--- src/rtl/alu_stim_driver.sv ---
// alu_stim_driver: on-chip self-test initiator for an 8-bit ALU operand interface.
// Sweeps every opcode per operand pair, reloads operands from a 16-bit LFSR after
// each sweep, captures each ALU result and hands it downstream on valid/ready
// while folding accepted results into a rotating checksum.
// Ports:
//   clk, rst_n             clock (rising edge), async active-low reset
//   start, stop            run control pulses
//   a_in, b_in, op         registered ALU operands / opcode
//   alu_res                combinational ALU result for a_in/b_in/op
//   res_valid, res_ready   result handshake
//   res_data/op/a/b        captured result and the inputs that produced it
//   busy, done             run status
//   sweep_cnt, checksum    completed sweeps and running checksum of this run
module alu_stim_driver #(
  parameter int unsigned WIDTH      = 8,
  parameter int unsigned OP_W       = 4,
  parameter int unsigned RES_W      = 16,
  parameter int unsigned OP_HOLD    = 1,
  parameter int unsigned NUM_SWEEPS = 4,
  parameter logic [15:0] LFSR_SEED  = 16'hACE1
) (
  input  logic             clk,
  input  logic             rst_n,
  input  logic             start,
  input  logic             stop,
  output logic [WIDTH-1:0] a_in,
  output logic [WIDTH-1:0] b_in,
  output logic [OP_W-1:0]  op,
  input  logic [RES_W-1:0] alu_res,
  output logic             res_valid,
  input  logic             res_ready,
  output logic [RES_W-1:0] res_data,
  output logic [OP_W-1:0]  res_op,
  output logic [WIDTH-1:0] res_a,
  output logic [WIDTH-1:0] res_b,
  output logic             busy,
  output logic             done,
  output logic [15:0]      sweep_cnt,
  output logic [15:0]      checksum
);

  localparam int unsigned       HOLD_W    = (OP_HOLD > 1) ? $clog2(OP_HOLD) : 1;
  localparam logic [HOLD_W-1:0] HOLD_LAST = (OP_HOLD > 1) ? HOLD_W'(OP_HOLD - 1) : '0;
  localparam logic [OP_W-1:0]   OP_MAX    = {OP_W{1'b1}};
  // An all-zero seed would lock the LFSR, so it is replaced by 1.
  localparam logic [15:0]       SEED      = (LFSR_SEED == 16'h0000) ? 16'h0001 : LFSR_SEED;

  typedef enum logic [1:0] {IDLE, DRIVE, RESP, DONE} state_e;

  state_e             state_q, state_d;
  logic [15:0]        lfsr_q, lfsr_d;
  logic [HOLD_W-1:0]  hold_q, hold_d;
  logic               stop_pend_q, stop_pend_d;
  logic [WIDTH-1:0]   a_q, a_d, b_q, b_d;
  logic [OP_W-1:0]    op_q, op_d;
  logic               res_valid_q, res_valid_d;
  logic [RES_W-1:0]   res_data_q, res_data_d;
  logic [OP_W-1:0]    res_op_q, res_op_d;
  logic [WIDTH-1:0]   res_a_q, res_a_d, res_b_q, res_b_d;
  logic               busy_q, busy_d;
  logic               done_q, done_d;
  logic [15:0]        sweep_q, sweep_d;
  logic [15:0]        cks_q, cks_d;
  logic [15:0]        lfsr_nx;
  logic               end_run;

  // Fibonacci LFSR x^16+x^14+x^13+x^11+1, right-shifting form.
  assign lfsr_nx = {lfsr_q[0] ^ lfsr_q[2] ^ lfsr_q[3] ^ lfsr_q[5], lfsr_q[15:1]};

  // Next-state and registered-output logic.
  always_comb begin
    state_d     = state_q;
    lfsr_d      = lfsr_q;
    hold_d      = hold_q;
    stop_pend_d = stop_pend_q;
    a_d         = a_q;
    b_d         = b_q;
    op_d        = op_q;
    res_valid_d = res_valid_q;
    res_data_d  = res_data_q;
    res_op_d    = res_op_q;
    res_a_d     = res_a_q;
    res_b_d     = res_b_q;
    done_d      = done_q;
    sweep_d     = sweep_q;
    cks_d       = cks_q;
    end_run     = 1'b0;

    unique case (state_q)
      IDLE, DONE: begin
        if (start) begin
          a_d         = WIDTH'(lfsr_q[7:0]);
          b_d         = WIDTH'(lfsr_q[15:8]);
          op_d        = '0;
          sweep_d     = '0;
          cks_d       = '0;
          done_d      = 1'b0;
          stop_pend_d = 1'b0;
          hold_d      = '0;
          state_d     = DRIVE;
        end
      end
      DRIVE: begin
        if (stop) stop_pend_d = 1'b1;
        if (hold_q == HOLD_LAST) begin
          res_data_d  = alu_res;
          res_op_d    = op_q;
          res_a_d     = a_q;
          res_b_d     = b_q;
          res_valid_d = 1'b1;
          hold_d      = '0;
          state_d     = RESP;
        end else begin
          hold_d = hold_q + HOLD_W'(1);
        end
      end
      RESP: begin
        if (stop) stop_pend_d = 1'b1;
        if (res_ready) begin
          cks_d       = {cks_q[14:0], cks_q[15]} ^ 16'(res_data_q);
          res_valid_d = 1'b0;
          // A stop seen in the accepting cycle ends the run at this accept too.
          if (op_q != OP_MAX) begin
            op_d    = op_q + OP_W'(1);
            end_run = stop_pend_q | stop;
          end else begin
            op_d    = '0;
            sweep_d = (sweep_q == 16'hFFFF) ? sweep_q : sweep_q + 16'd1;
            lfsr_d  = lfsr_nx;
            a_d     = WIDTH'(lfsr_nx[7:0]);
            b_d     = WIDTH'(lfsr_nx[15:8]);
            end_run = ((NUM_SWEEPS != 0) && ((32'(sweep_q) + 32'd1) == NUM_SWEEPS))
                      | stop_pend_q | stop;
          end
          if (end_run) begin
            state_d     = DONE;
            done_d      = 1'b1;
            stop_pend_d = 1'b0;
          end else begin
            state_d = DRIVE;
          end
        end
      end
      default: state_d = IDLE;
    endcase

    busy_d = (state_d == DRIVE) || (state_d == RESP);
  end

  // State and output registers.
  always_ff @(posedge clk or negedge rst_n) begin
    if (!rst_n) begin
      state_q     <= IDLE;
      lfsr_q      <= SEED;
      hold_q      <= '0;
      stop_pend_q <= 1'b0;
      a_q         <= '0;
      b_q         <= '0;
      op_q        <= '0;
      res_valid_q <= 1'b0;
      res_data_q  <= '0;
      res_op_q    <= '0;
      res_a_q     <= '0;
      res_b_q     <= '0;
      busy_q      <= 1'b0;
      done_q      <= 1'b0;
      sweep_q     <= '0;
      cks_q       <= '0;
    end else begin
      state_q     <= state_d;
      lfsr_q      <= lfsr_d;
      hold_q      <= hold_d;
      stop_pend_q <= stop_pend_d;
      a_q         <= a_d;
      b_q         <= b_d;
      op_q        <= op_d;
      res_valid_q <= res_valid_d;
      res_data_q  <= res_data_d;
      res_op_q    <= res_op_d;
      res_a_q     <= res_a_d;
      res_b_q     <= res_b_d;
      busy_q      <= busy_d;
      done_q      <= done_d;
      sweep_q     <= sweep_d;
      cks_q       <= cks_d;
    end
  end

  assign a_in      = a_q;
  assign b_in      = b_q;
  assign op        = op_q;
  assign res_valid = res_valid_q;
  assign res_data  = res_data_q;
  assign res_op    = res_op_q;
  assign res_a     = res_a_q;
  assign res_b     = res_b_q;
  assign busy      = busy_q;
  assign done      = done_q;
  assign sweep_cnt = sweep_q;
  assign checksum  = cks_q;

endmodule

--- config.mk ---
export PLATFORM = ihp-sg13g2
export DESIGN_NAME = alu_stim_driver
export DESIGN_NICKNAME = d
export VERILOG_FILES = /design/src/rtl/alu_stim_driver.sv
export SDC_FILE = /design/constraint.sdc
export NUM_CORES = 1
export LEC_CHECK = 0
export BUFFER_PORTS_ARGS = -buffer_cell sg13g2_buf_2
export CORE_MARGIN = 25
export CORE_UTILIZATION = 28
export DETAILED_ROUTE_END_ITERATION = 10
export PLACE_DENSITY = 0.51
export SKIP_LAST_GASP = 1
export SLEW_MARGIN = 25
export SYNTH_ARGS = -nofsm -noshare
export SYNTH_HDL_FRONTEND = slang
export SYNTH_SLANG_ARGS = --single-unit
--- constraint.sdc ---
create_clock -name clk -period 1.8 [get_ports clk]
set_input_delay 0.18 -clock clk [delete_from_list [all_inputs] [get_ports clk]]
set_output_delay 0.18 -clock clk [all_outputs]
set_load 0.01 [all_outputs]
# == Yosys cells after proc, flatten, opt, wreduce, memory -nomap -nowiden ==
# Cells that the tools add are included.
# totals
reg_bits,111
inputBits,21
# classes
n_addsub,4
n_eq_ne,14
muxes,40
bitwise_logic,9
n_reduce_logical,14
# op_table
operator,count
$mux 16,5
$pmux 16 s2,2
$mux 8,6
$pmux 8 s2,2
$add 16x1->17 const B,1
$eq 17x3->1 const B,1
$add 16x1->16 const B,1
$eq 16x16->1 const B,1
$xor 16x16->16,1
$mux 1,12
$mux 4,3
$ne 2x2->1 const B,6
$reduce_and 3->1,3
$mux 2,4
$pmux 4 s2,1
$reduce_and 4->1,2
$eq 2x2->1 const B,3
$pmux 1 s2,3
$pmux 2 s3,1
$reduce_bool 2->1,3
$reduce_and 5->1,1
$add 4x1->4 const B,1
$eq 2x1->1 const B,2
$ne 4x4->1 const B,1
other kinds (9),15

# == Depth between registers and ports, before layout ==
# Gate-level depths: netlist (run 1).
# depth
word_depth,12
depth_mapped,9
ltp_nobuf,5

# == Least setup slack after synthesis (run 1) ==
# Ideal clock, no wire load.
# synth_path
path_type,register to register
startpoint,register sweep_q[8] (netlist: sweep_cnt[8])
endpoint,register sweep_q[9] (netlist: sweep_cnt[9])
setup_ps,117
t_arrival_ps,1214
slack_ps,469
path_stages_with_launch,9
synth_period_minus_slack_ps,1331
path_cell_list,dfrbpq_1 > buf_16 > nand4_1 > nor4_2 > a221oi_1 > buf_4 > buf_16 > o21ai_1 > a21o_1
# synth_via
elab_chain_len,5
word_cells_on_any_way,8
# synth_rtl
element,line_no,source
"start, declared",62,"logic [15:0] sweep_q, sweep_d;"
"start signal, assigned",184,sweep_q <= sweep_d;
$add 16x1->16,128,sweep_d = (sweep_q == 16'hFFFF) ? sweep_q : sweep_q + 16'd1;
$mux 16,128,
$mux 16,123,if (op_q != OP_MAX) begin
$mux 16,119,if (res_ready) begin
$pmux 16 s2,89,unique case (state_q)
# Parallel ways exist; a longest one is shown, timed or not. The select of a mux whose other input is x is not followed.
# A chain may end at the register's enable or synchronous reset.

# == Worst setup path after layout (run 1) ==
# layout_path
startpoint,register sweep_q[2] (netlist: sweep_cnt[2])
endpoint,register sweep_q[9] (netlist: sweep_cnt[9])
# The elaborated chain is that of the path after synthesis.

==> results of run 1 <==
==> metrics by stage <==
step | worst slack [ns] | hold WS (ns) | instance area, um^2 | std cells | power [W]
after floorplan | 0.469 | 0.277 | 9160 | 453 | 0.00581
after global placement | 0.354 | 0.294 | 10200 | 587 | 0.00666
after detailed placement | 0.261 | 0.296 | 10200 | 587 | 0.00668
after CTS | 0.242 | 0.0304 | 11000 | 606 | 0.00872
after global routing | 0.0626 | 0.0290 | 11000 | 606 | 0.00905
final | 0.253 | 0.0675 | 11000 | 606 | 0.00861
==> final timing paths <==
kind | from | endpoint | depth (start not counted)
worst min register to register | b_in[3] | b_in[3] | 2
worst min-delay path | alu_res[12] | res_data[12] | 2
min in group asynchronous | rst_n | a_in[0] | 2
worst max-delay path | sweep_cnt[2] | sweep_cnt[9] | 6
worst max register to register | sweep_cnt[2] | sweep_cnt[9] | 6
max in group asynchronous | rst_n | checksum[11] | 3
==> cell usage after synthesis, drive strengths merged <==
cell / count / area share [%]
nand3b: 3 / 0.42
a21oi: 19 / 1.9
nand4: 9 / 1.1
buf: 33 / 4.3
or2: 3 / 0.32
nor4: 6 / 0.83
dfrbpq: 110 / 59
a221oi: 1 / 0.16
xnor2: 18 / 2.9
a21o: 10 / 1.4
and2: 9 / 0.89
nand2b: 6 / 0.59
nand3: 9 / 0.89
nand2: 56 / 4.4
inv: 7 / 0.42
mux2: 54 / 11
nor2: 17 / 1.4
nor2b: 5 / 0.50
o21ai: 59 / 5.8
xor2: 4 / 0.63
or3: 1 / 0.14
and4: 2 / 0.32
a22oi: 1 / 0.12
nor3: 11 / 1.1
==> cell usage in the layout (no fill, tap or decap), drive strengths merged, types with 2 or more instances in the layout <==
master	instances
mux2	54
nand2	56
dfrbpq	110
nand4	9
and4	2
a21o	10
or2	3
nand3	9
buf	184
a21oi	19
and2	9
nor2b	5
xnor2	18
nand3b	3
nand2b	6
o21ai	59
nor4	6
xor2	4
inv	9
nor2	17
nor3	11
==> flip-flops by register name, summed over array words and instances (netlist names), 2 cells and up <==
signal / flops
a_in: 8
b_in: 8
checksum: 16
lfsr_q: 16
op: 4
res_a: 8
res_b: 8
res_data: 16
res_op: 4
state_q: 2
sweep_cnt: 16
==> where the power goes <==
| part | switching (W) | internal [W] |
|---|---|---|
| logic | 0.00104 | 0.00107 |
| registers | 0.000296 | 0.00419 |
| clock network | 0.000682 | 0.00133 |
| total | 0.00201 | 0.00660 |
==> logic make-up (layout without fill, tap and decap cells) <==
group / Yosys count / after routing / share of synthesized area [%]
and+or+nand+nor: 137 / 137 / 12.9
buffers and inverters: 40 / 193 / 4.75
xor gates and xnor gates: 22 / 22 / 3.49
muxes: 54 / 54 / 10.7
DFF: 110 / 110 / 58.8
AOI/OAI and AO/OA: 90 / 90 / 9.39
==> layer usage <==
layer	share of wire, %	vias up
Metal1	-	1963
Metal2	50	1756
Metal3	49	42
Metal4	1.1	0
Metal5	0	-
==> worst max-delay path: stages, from the launching register on <==
cell	delay (ns)
dfrbpq_1	0.26
nand4_1	0.30
nor4_2	0.33
nand2b_1	0.18
buf_1	0.16
o21ai_1	0.09
a21o_1	0.12
==> layout make-up <==
class	count	area, um^2	area share [%]
Clock buffer	17	749	6.83
Clock inverter	2	10.9	0.0992
Inverter	7	38.1	0.347
Multi-Input combinational cell	303	3340	30.4
Sequential cell	110	5390	49.1
Timing Repair Buffer	167	1450	13.2
==> results_dict.tcl, run 1 <==
set metrics [dict create \
    outcome "finished with violations" \
    violations "fanout limit" \
    vias 3761 \
    hpwlAfterDp_um 15300 \
    cts_buffers 17 \
    antenna_found_initial 0 \
    metal4_usage_pct 0 \
    ys_seq_area_share_pct 58.8 \
    min_period_over_period_pct 86.0 \
    postCtsSetupBuffers 0 \
    syn_area_per_cell_um2 20.2 \
    cp_max_fo 7 \
    wirelength_um 19200 \
    cts_root_buf "buf_8" \
    grt_overflow 0 \
    area_growth_pct 19.8 \
    clock_skew_ns 0.00534 \
    cts_hold_buf 0 \
    crit_required_ns 1.98 \
    max_freq_mhz 646 \
    cts_tree "done" \
    dieWidth_um 231 \
    synth_fp_nets 474 \
    antenna_cells 0 \
    dieArea_mm2 0.0533 \
    dr.pass1.iters 4 \
    grt_max_degree 17 \
    route.metal4.wl_um 206 \
    yosys_warnings 1 \
    cts_max_path_buffers 2 \
    cp-start-kind "flop" \
    num_rows 47 \
    maxSlewHeadroom_pct 86.7 \
    cts_sinks 110 \
    crit_type "reg -> reg" \
    die_y_um 231 \
    cts-resized-gates 0 \
    slew_violations 0 \
    final_nets 627 \
    htreeDepth 4 \
    final_antenna_net_count 0 \
    clkSlewWorstSetupHoldPaths_ns 0.03 \
    synth_seq_cells 110 \
    taps 0 \
    final_layout_size_suffix_gt1_share_pct 22.6 \
    wire_per_inst_um 31.6 \
    hp-class "in -> reg" \
    busiest_layer "Metal2" \
    clk_latency_ns 0.30 \
    fin_util_pct 34.3 \
    ios 112 \
    track_usage_pct 4.83 \
    setup_viol 0 \
    critPathArrivalTime_ns 1.73 \
    r2r_setup_slack_ns 0.25 \
    start_util_pct 28.7 \
    gp_congestion 0.541 \
    grt_pass1_wl_um 29100 \
    wl_metal2_um 9660 \
    drv_cap 0 \
    grt_pass1_vias 4012 \
    groute.layer.metal3.usage_pct 8.40 \
    metal2_usage_pct 11.2 \
    finalSetupTns_ns 0 \
    synth_cell_types 31 \
    rsz0062_at_grt "false" \
    worst_pin_slew_ns 0.335 \
    via_per_inst 6.21 \
    postSynthCellCount 453 \
    powerDensity_mw_per_mm2 785 \
    dr_wl_metal3_um 9310 \
    ir_drop_mv 6.24 \
    drv_fanout 1 \
    fillers 2034 \
    crit_path_end_kind "flop" \
    netlist_area_mm2 0.00916 \
    finalHoldViolCount 0 \
    drcViolationCount 0 \
    drtIter0Drc 121 \
    port_buffers 111 \
    core_mm2 0.0320 \
    leakage_nw 1380 \
    min_period_ns 1.55 \
]
(Power assumes the default switching activity.)
==> inputs of run 2 (changes only) <==
--- a/config.mk
+++ b/config.mk
@@ -10,6 +10,7 @@
 export CORE_UTILIZATION = 28
 export DETAILED_ROUTE_END_ITERATION = 10
 export PLACE_DENSITY = 0.51
+export RECOVER_POWER = 50
 export SKIP_LAST_GASP = 1
 export SLEW_MARGIN = 25
 export SYNTH_ARGS = -nofsm -noshare
==> constraint.sdc (replaced) <==
create_clock -name clk -period 1.8 [get_ports clk]
set_input_delay 0.18 -clock clk [delete_from_list [all_inputs] [get_ports clk]]
set_output_delay 0.18 -clock clk [all_outputs]
set_load 0.1 [all_outputs]
==> results_dict.tcl, run 2 (synthesized netlist as in run 1, its figures left out) <==
set metrics [dict create \
    outcome "finished with violations" \
    violations "fanout limit" \
    cp-start-kind "flop" \
    leakage_nw 1380 \
    start_util_pct 28.7 \
    core_mm2 0.0320 \
    worstSetupStartpoint "sweep_cnt[2]" \
    setup_viol 0 \
    drtIter0Drc 145 \
    layout.cells.non_filler 606 \
    crit_path_end_kind "flop" \
    final_nets 627 \
    dp.cells 587 \
    num_rows 47 \
    taps 0 \
    slew_violations 0 \
    via_per_inst 6.20 \
    cts_root_buf "buf_8" \
    finalPower_w 0.0104 \
    cts_tree "done" \
    wl_metal2_um 9660 \
    cp_max_fo 8 \
    crit_type "reg -> reg" \
    grt_pass1_vias 4012 \
    clkSlewWorstSetupHoldPaths_ns 0.03 \
    min_period_ns 1.55 \
    drcViolationCount 0 \
    clock_skew_ns 0.00556 \
    dr.pass1.iters 4 \
    cts_hold_buf 0 \
    worst_pin_slew_ns 0.445 \
    cts-resized-gates 0 \
    vias 3759 \
    antenna_cells 0 \
    final_cell_mix "110 x dfrbpq_1, 94 x buf_1, 70 x buf_2" \
    port_buffers 111 \
    finalHoldViolCount 0 \
    r2r-start "sweep_cnt[2]" \
    dieArea_mm2 0.0533 \
    route.metal4.wl_um 174 \
    dieWidth_um 231 \
    drv_cap 0 \
    final_antenna_net_count 0 \
    postCtsSetupBuffers 0 \
    rsz0062_at_grt "false" \
    finalSetupTns_ns 0 \
    min_period_over_period_pct 86.1 \
    powerDensity_mw_per_mm2 953 \
    dr_wl_metal3_um 9250 \
    hp-class "in -> reg" \
    min_from "alu_res[11]" \
    highest_layer "Metal4" \
    hpwlAfterDp_um 15300 \
    fillers 2048 \
    cts_buffers 17 \
    drv_fanout 1 \
    grt_overflow 0 \
    mostFrequentLayoutCell "dfrbpq_1" \
    track_usage_pct 4.83 \
    grt_pass1_wl_um 29100 \
    die_y_um 231 \
    wire_per_inst_um 31.5 \
    maxSlewHeadroom_pct 82.2 \
    cts_max_path_buffers 2 \
    critPathArrivalTime_ns 1.71 \
    ir_drop_mv 9.19 \
    cts_sinks 110 \
    wirelength_um 19100 \
    grt_max_degree 17 \
    antenna_found_initial 0 \
    fin_area_mm2 0.0109 \
    gp_congestion 0.541 \
    crit_required_ns 1.96 \
    htreeDepth 4 \
    dpl_cell_area_mm2 0.0102 \
    ios 112 \
    max_freq_mhz 645 \
    clk_latency_ns 0.30 \
    final_layout_size_suffix_gt1_share_pct 15.3 \
    area_growth_pct 18.9 \
]
[run 2: changes by cell type in the layout (fill, tap and decap cells not counted)]
| cell | delta |
|---|---|
| buf_1 | +44 |
| buf_2 | -44 |
[run 2: power breakdown]
part / internal [W] / total, W / switching, W
Sequential: 0.00419 / 0.00448 / 0.000289
Combinational: 0.00102 / 0.00389 / 0.00287
Clock: 0.00133 / 0.00202 / 0.000685
[run 2: routing by layer]
| metal | GRT usage (%) | up-vias |
|---|---|---|
| Metal5 | 0 | - |
| Metal1 | - | 1965 |
| Metal3 | 8.40 | 40 |
| Metal2 | 11.2 | 1754 |
| Metal4 | 0 | 0 |
[run 2: worst paths after layout]
path                                end  slack [ns]  depth (start not counted)
setup / recovery           sweep_cnt[2]        0.25                          6
hold / removal             res_data[11]        0.07                          2
setup reg to reg           sweep_cnt[2]        0.25                          6
hold reg to reg                 b_in[3]        0.30                          2
max in group asynchronous  sweep_cnt[3]        1.06                          3
min in group asynchronous       a_in[0]        0.35                          2
[run 2: area by class of cell]
type	count	area (um^2)	share of cell area (%)
multi-input combinational	303	3340	30.6
clock buffer	17	749	6.88
clock inverter	2	10.9	0.0999
sequential	110	5390	49.5
inverter	7	38.1	0.350
timing repair buffer	167	1370	12.6
[run 2: critical path, stage by stage (launching register included)]
cell      delay, ns
dfrbpq_1       0.26
nand4_1        0.30
nor4_2         0.33
a221oi_1       0.17
buf_1          0.18
nand2b_1       0.12
o21ai_1        0.06
[run 2: metrics by stage]
stage | util [%] | hold slack, ns | setup WS (ns)
final | 34.1 | 0.0672 | 0.249
after global routing | 34.1 | 0.0290 | 0.0626
after CTS | 34.3 | 0.0304 | 0.242
after detailed placement | 31.9 | 0.296 | 0.261
after global placement | 31.9 | 0.294 | 0.354
after floorplan | - | 0.277 | 0.100
==> inputs of run 3 (changes only) <==
--- a/config.mk
+++ b/config.mk
@@ -5,6 +5,7 @@
 export SDC_FILE = /design/constraint.sdc
 export NUM_CORES = 1
 export LEC_CHECK = 0
+export ABC_AREA = 1
 export BUFFER_PORTS_ARGS = -buffer_cell sg13g2_buf_2
 export CORE_MARGIN = 25
 export CORE_UTILIZATION = 28
==> results_dict.tcl, run 3 <==
set metrics [dict create \
    outcome "finished with violations" \
    violations "fanout limit" \
    via_per_inst 5.65 \
    hp-class "in -> reg" \
    crit_path_end_kind "flop" \
    cts_root_buf "buf_8" \
    htreeDepth 4 \
    leakage_nw 1290 \
    crit_type "reg -> reg" \
    grt_max_degree 17 \
    synth_seq_cells 110 \
    min_period_over_period_pct 96.6 \
    syn_area_per_cell_um2 18.8 \
    p_sw_w 0.00456 \
    min_period_ns 1.74 \
    synth_area_leader_cell "dfrbpq_1" \
    cp-start-kind "flop" \
    clkSlewWorstSetupHoldPaths_ns 0.03 \
    max_freq_mhz 575 \
    critPathArrivalTime_ns 1.92 \
    regArea_mm2 0.00540 \
    route.metal4.wl_um 54 \
    cp_max_fo 4 \
    synth_fp_nets 487 \
    yosys_warnings 1 \
    final_antenna_net_count 0 \
    setup_viol 0 \
    ys_dominant_reg_cell "dfrbpq_1" \
    finalHoldViolCount 0 \
    antenna_found_initial 0 \
    synth.most_common_cell "dfrbpq_1" \
    drv_fanout 1 \
    synth_top_area_share_pct 61.4 \
    finalSetupTns_ns 0 \
    vias 3701 \
    clock_skew_ns 0.00801 \
    netlist_area_mm2 0.00878 \
    num_rows 46 \
    maxSlewHeadroom_pct 81.0 \
    postSynthCellCount 466 \
    highest_layer "Metal4" \
    hpwlAfterDp_um 14700 \
    taps 0 \
    internal_power_w 0.00683 \
    switching_share_pct 40.1 \
    grt_pass1_vias 3968 \
    fillers 1982 \
    gp_congestion 0.570 \
    synth.area.top_cells "dfrbpq_1 61%, o21ai_1 7.0%, nand2_1 6.9%, mux2_1 6.6%, xnor2_1 4.6%" \
    drtIter0Drc 167 \
    cts_tree "done" \
    start_util_pct 28.6 \
    final_cell_mix "108 x buf_1, 105 x dfrbpq_1, 79 x buf_2" \
    clock_power_share_pct 18.8 \
    wirelength_um 18500 \
    grt_pass1_wl_um 27900 \
    mostFrequentLayoutCell "buf_1" \
    drcViolationCount 0 \
    final_layout_size_suffix_gt1_share_pct 19.1 \
    crit_required_ns 1.99 \
    track_usage_pct 4.79 \
    dieArea_mm2 0.0516 \
    dieWidth_um 227 \
    layout.cells.non_filler 655 \
    dp.cells 613 \
    wire_per_inst_um 28.2 \
    worst_pin_slew_ns 0.476 \
    drv_cap 0 \
    ys_seq_area_share_pct 61.4 \
    die_y_um 227 \
    grt_overflow 0 \
    cts_max_path_buffers 2 \
    core_mm2 0.0307 \
    powerDensity_mw_per_mm2 1040 \
    p_seq_share_pct 41.8 \
    port_buffers 111 \
    dr_wl_metal3_um 8480 \
    p_comb_share_pct 39.4 \
    cts_sinks 110 \
    multi_input_area_mm2 0.00306 \
    cts_buffers 17 \
    cts_hold_buf 0 \
    area_growth_pct 24.8 \
    wl_metal2_um 9950 \
    slew_violations 0 \
    synth_cell_types 26 \
    rsz0062_at_grt "true" \
    ir_drop_mv 17.4 \
    ios 112 \
    final_nets 663 \
    antenna_cells 0 \
    clk_latency_ns 0.31 \
    dr.pass1.iters 4 \
    yosys-top-cells-count "110 x dfrbpq_1, 83 x nand2_1, 68 x o21ai_1" \
]
[run 3: cell count changes after synthesis, moves of 10 or more]
| cell | previous run | this run |
|---|---|---|
| nand2_1 | 56 | 83 |
| inv_1 | 7 | 32 |
| mux2_1 | 54 | 32 |
| nor2_1 | 16 | 33 |
| xnor2_1 | 18 | 28 |
[run 3: path summary, 6_finish.rpt]
| kind | startpoint | endpoint | slack [ns] | cells past startpoint |
|---|---|---|---|---|
| setup / recovery | sweep_cnt[0] | busy | 0.06 | 17 |
| hold / removal | alu_res[14] | res_data[14] | 0.07 | 2 |
| setup reg to reg | sweep_cnt[0] | busy | 0.06 | 17 |
| hold reg to reg | lfsr_q[15] | lfsr_q[14] | 0.29 | 1 |
| max in group asynchronous | rst_n | lfsr_q[2] | 0.95 | 4 |
| min in group asynchronous | rst_n | lfsr_q[11] | 0.35 | 2 |
[run 3: timing repair]
item / CTS / global route
hold endpoints to repair: 0 / 0
gates resized for setup: 0 / 8
setup buffers: 0 / 10
setup endpoints to repair: 0 / 18
[run 3: routing by layer]
metal	global-route usage [%]	vias up
Metal1	-	1998
Metal2	11.6	1679
Metal3	7.95	24
Metal4	0	0
Metal5	0	-
[run 3: cell families (layout without fill, tap and decap cells)]
group | count (synthesis) | after routing | share of synthesized area, %
buf+inv | 54 | 243 | 4.11
flops | 110 | 110 | 61.4
xor+xnor | 29 | 29 | 4.79
mux | 32 | 32 | 6.61
simple gates | 145 | 145 | 13.1
compound gates | 96 | 96 | 10.0
[run 3: critical path, cell delays in order (launching register included)]
cell,delay (ns)
dfrbpq_2,0.20
nand2_2,0.08
nor3_2,0.14
nand4_1,0.19
buf_2,0.14
nor2_2,0.06
xnor2_1,0.11
nand2_1,0.09
nor2_1,0.07
nand2_1,0.05
nor2_1,0.06
nand2_1,0.06
nor2_1,0.06
nand3_1,0.12
nand2_2,0.06
nand2_2,0.06
nand2_2,0.04
nand2_2,0.04
[run 3: power groups by stage]
stage                     sequential [W]  combinational [W]  clock (W)
after floorplan                  0.00709            0.00122          0
after global placement           0.00479            0.00459          0
after detailed placement         0.00481            0.00459          0
after CTS                        0.00479            0.00461    0.00219
after global routing             0.00484            0.00473    0.00228
final                            0.00476            0.00449    0.00215
[run 3: layout make-up]
class	count	share of cell area, %
timing repair buffer	176	13.1
sequential	110	49.2
clock inverter	2	0.0993
clock buffer	30	7.70
multi-input combinational	302	27.9
inverter	35	1.92
[run 3: per-stage QoR]
step	power [W]	hold WS, ns	utilization, %	area, um^2	setup WS (ns)
after floorplan	0.00831	0.261	-	8820	-0.0766
after global placement	0.00938	0.285	32.8	10100	0.0954
after detailed placement	0.00940	0.295	32.8	10100	0.0423
after CTS	0.0116	0.0376	35.6	10900	0.0291
after global routing	0.0119	0.0388	35.7	11000	-0.113
final	0.0114	0.0662	35.7	11000	0.0617
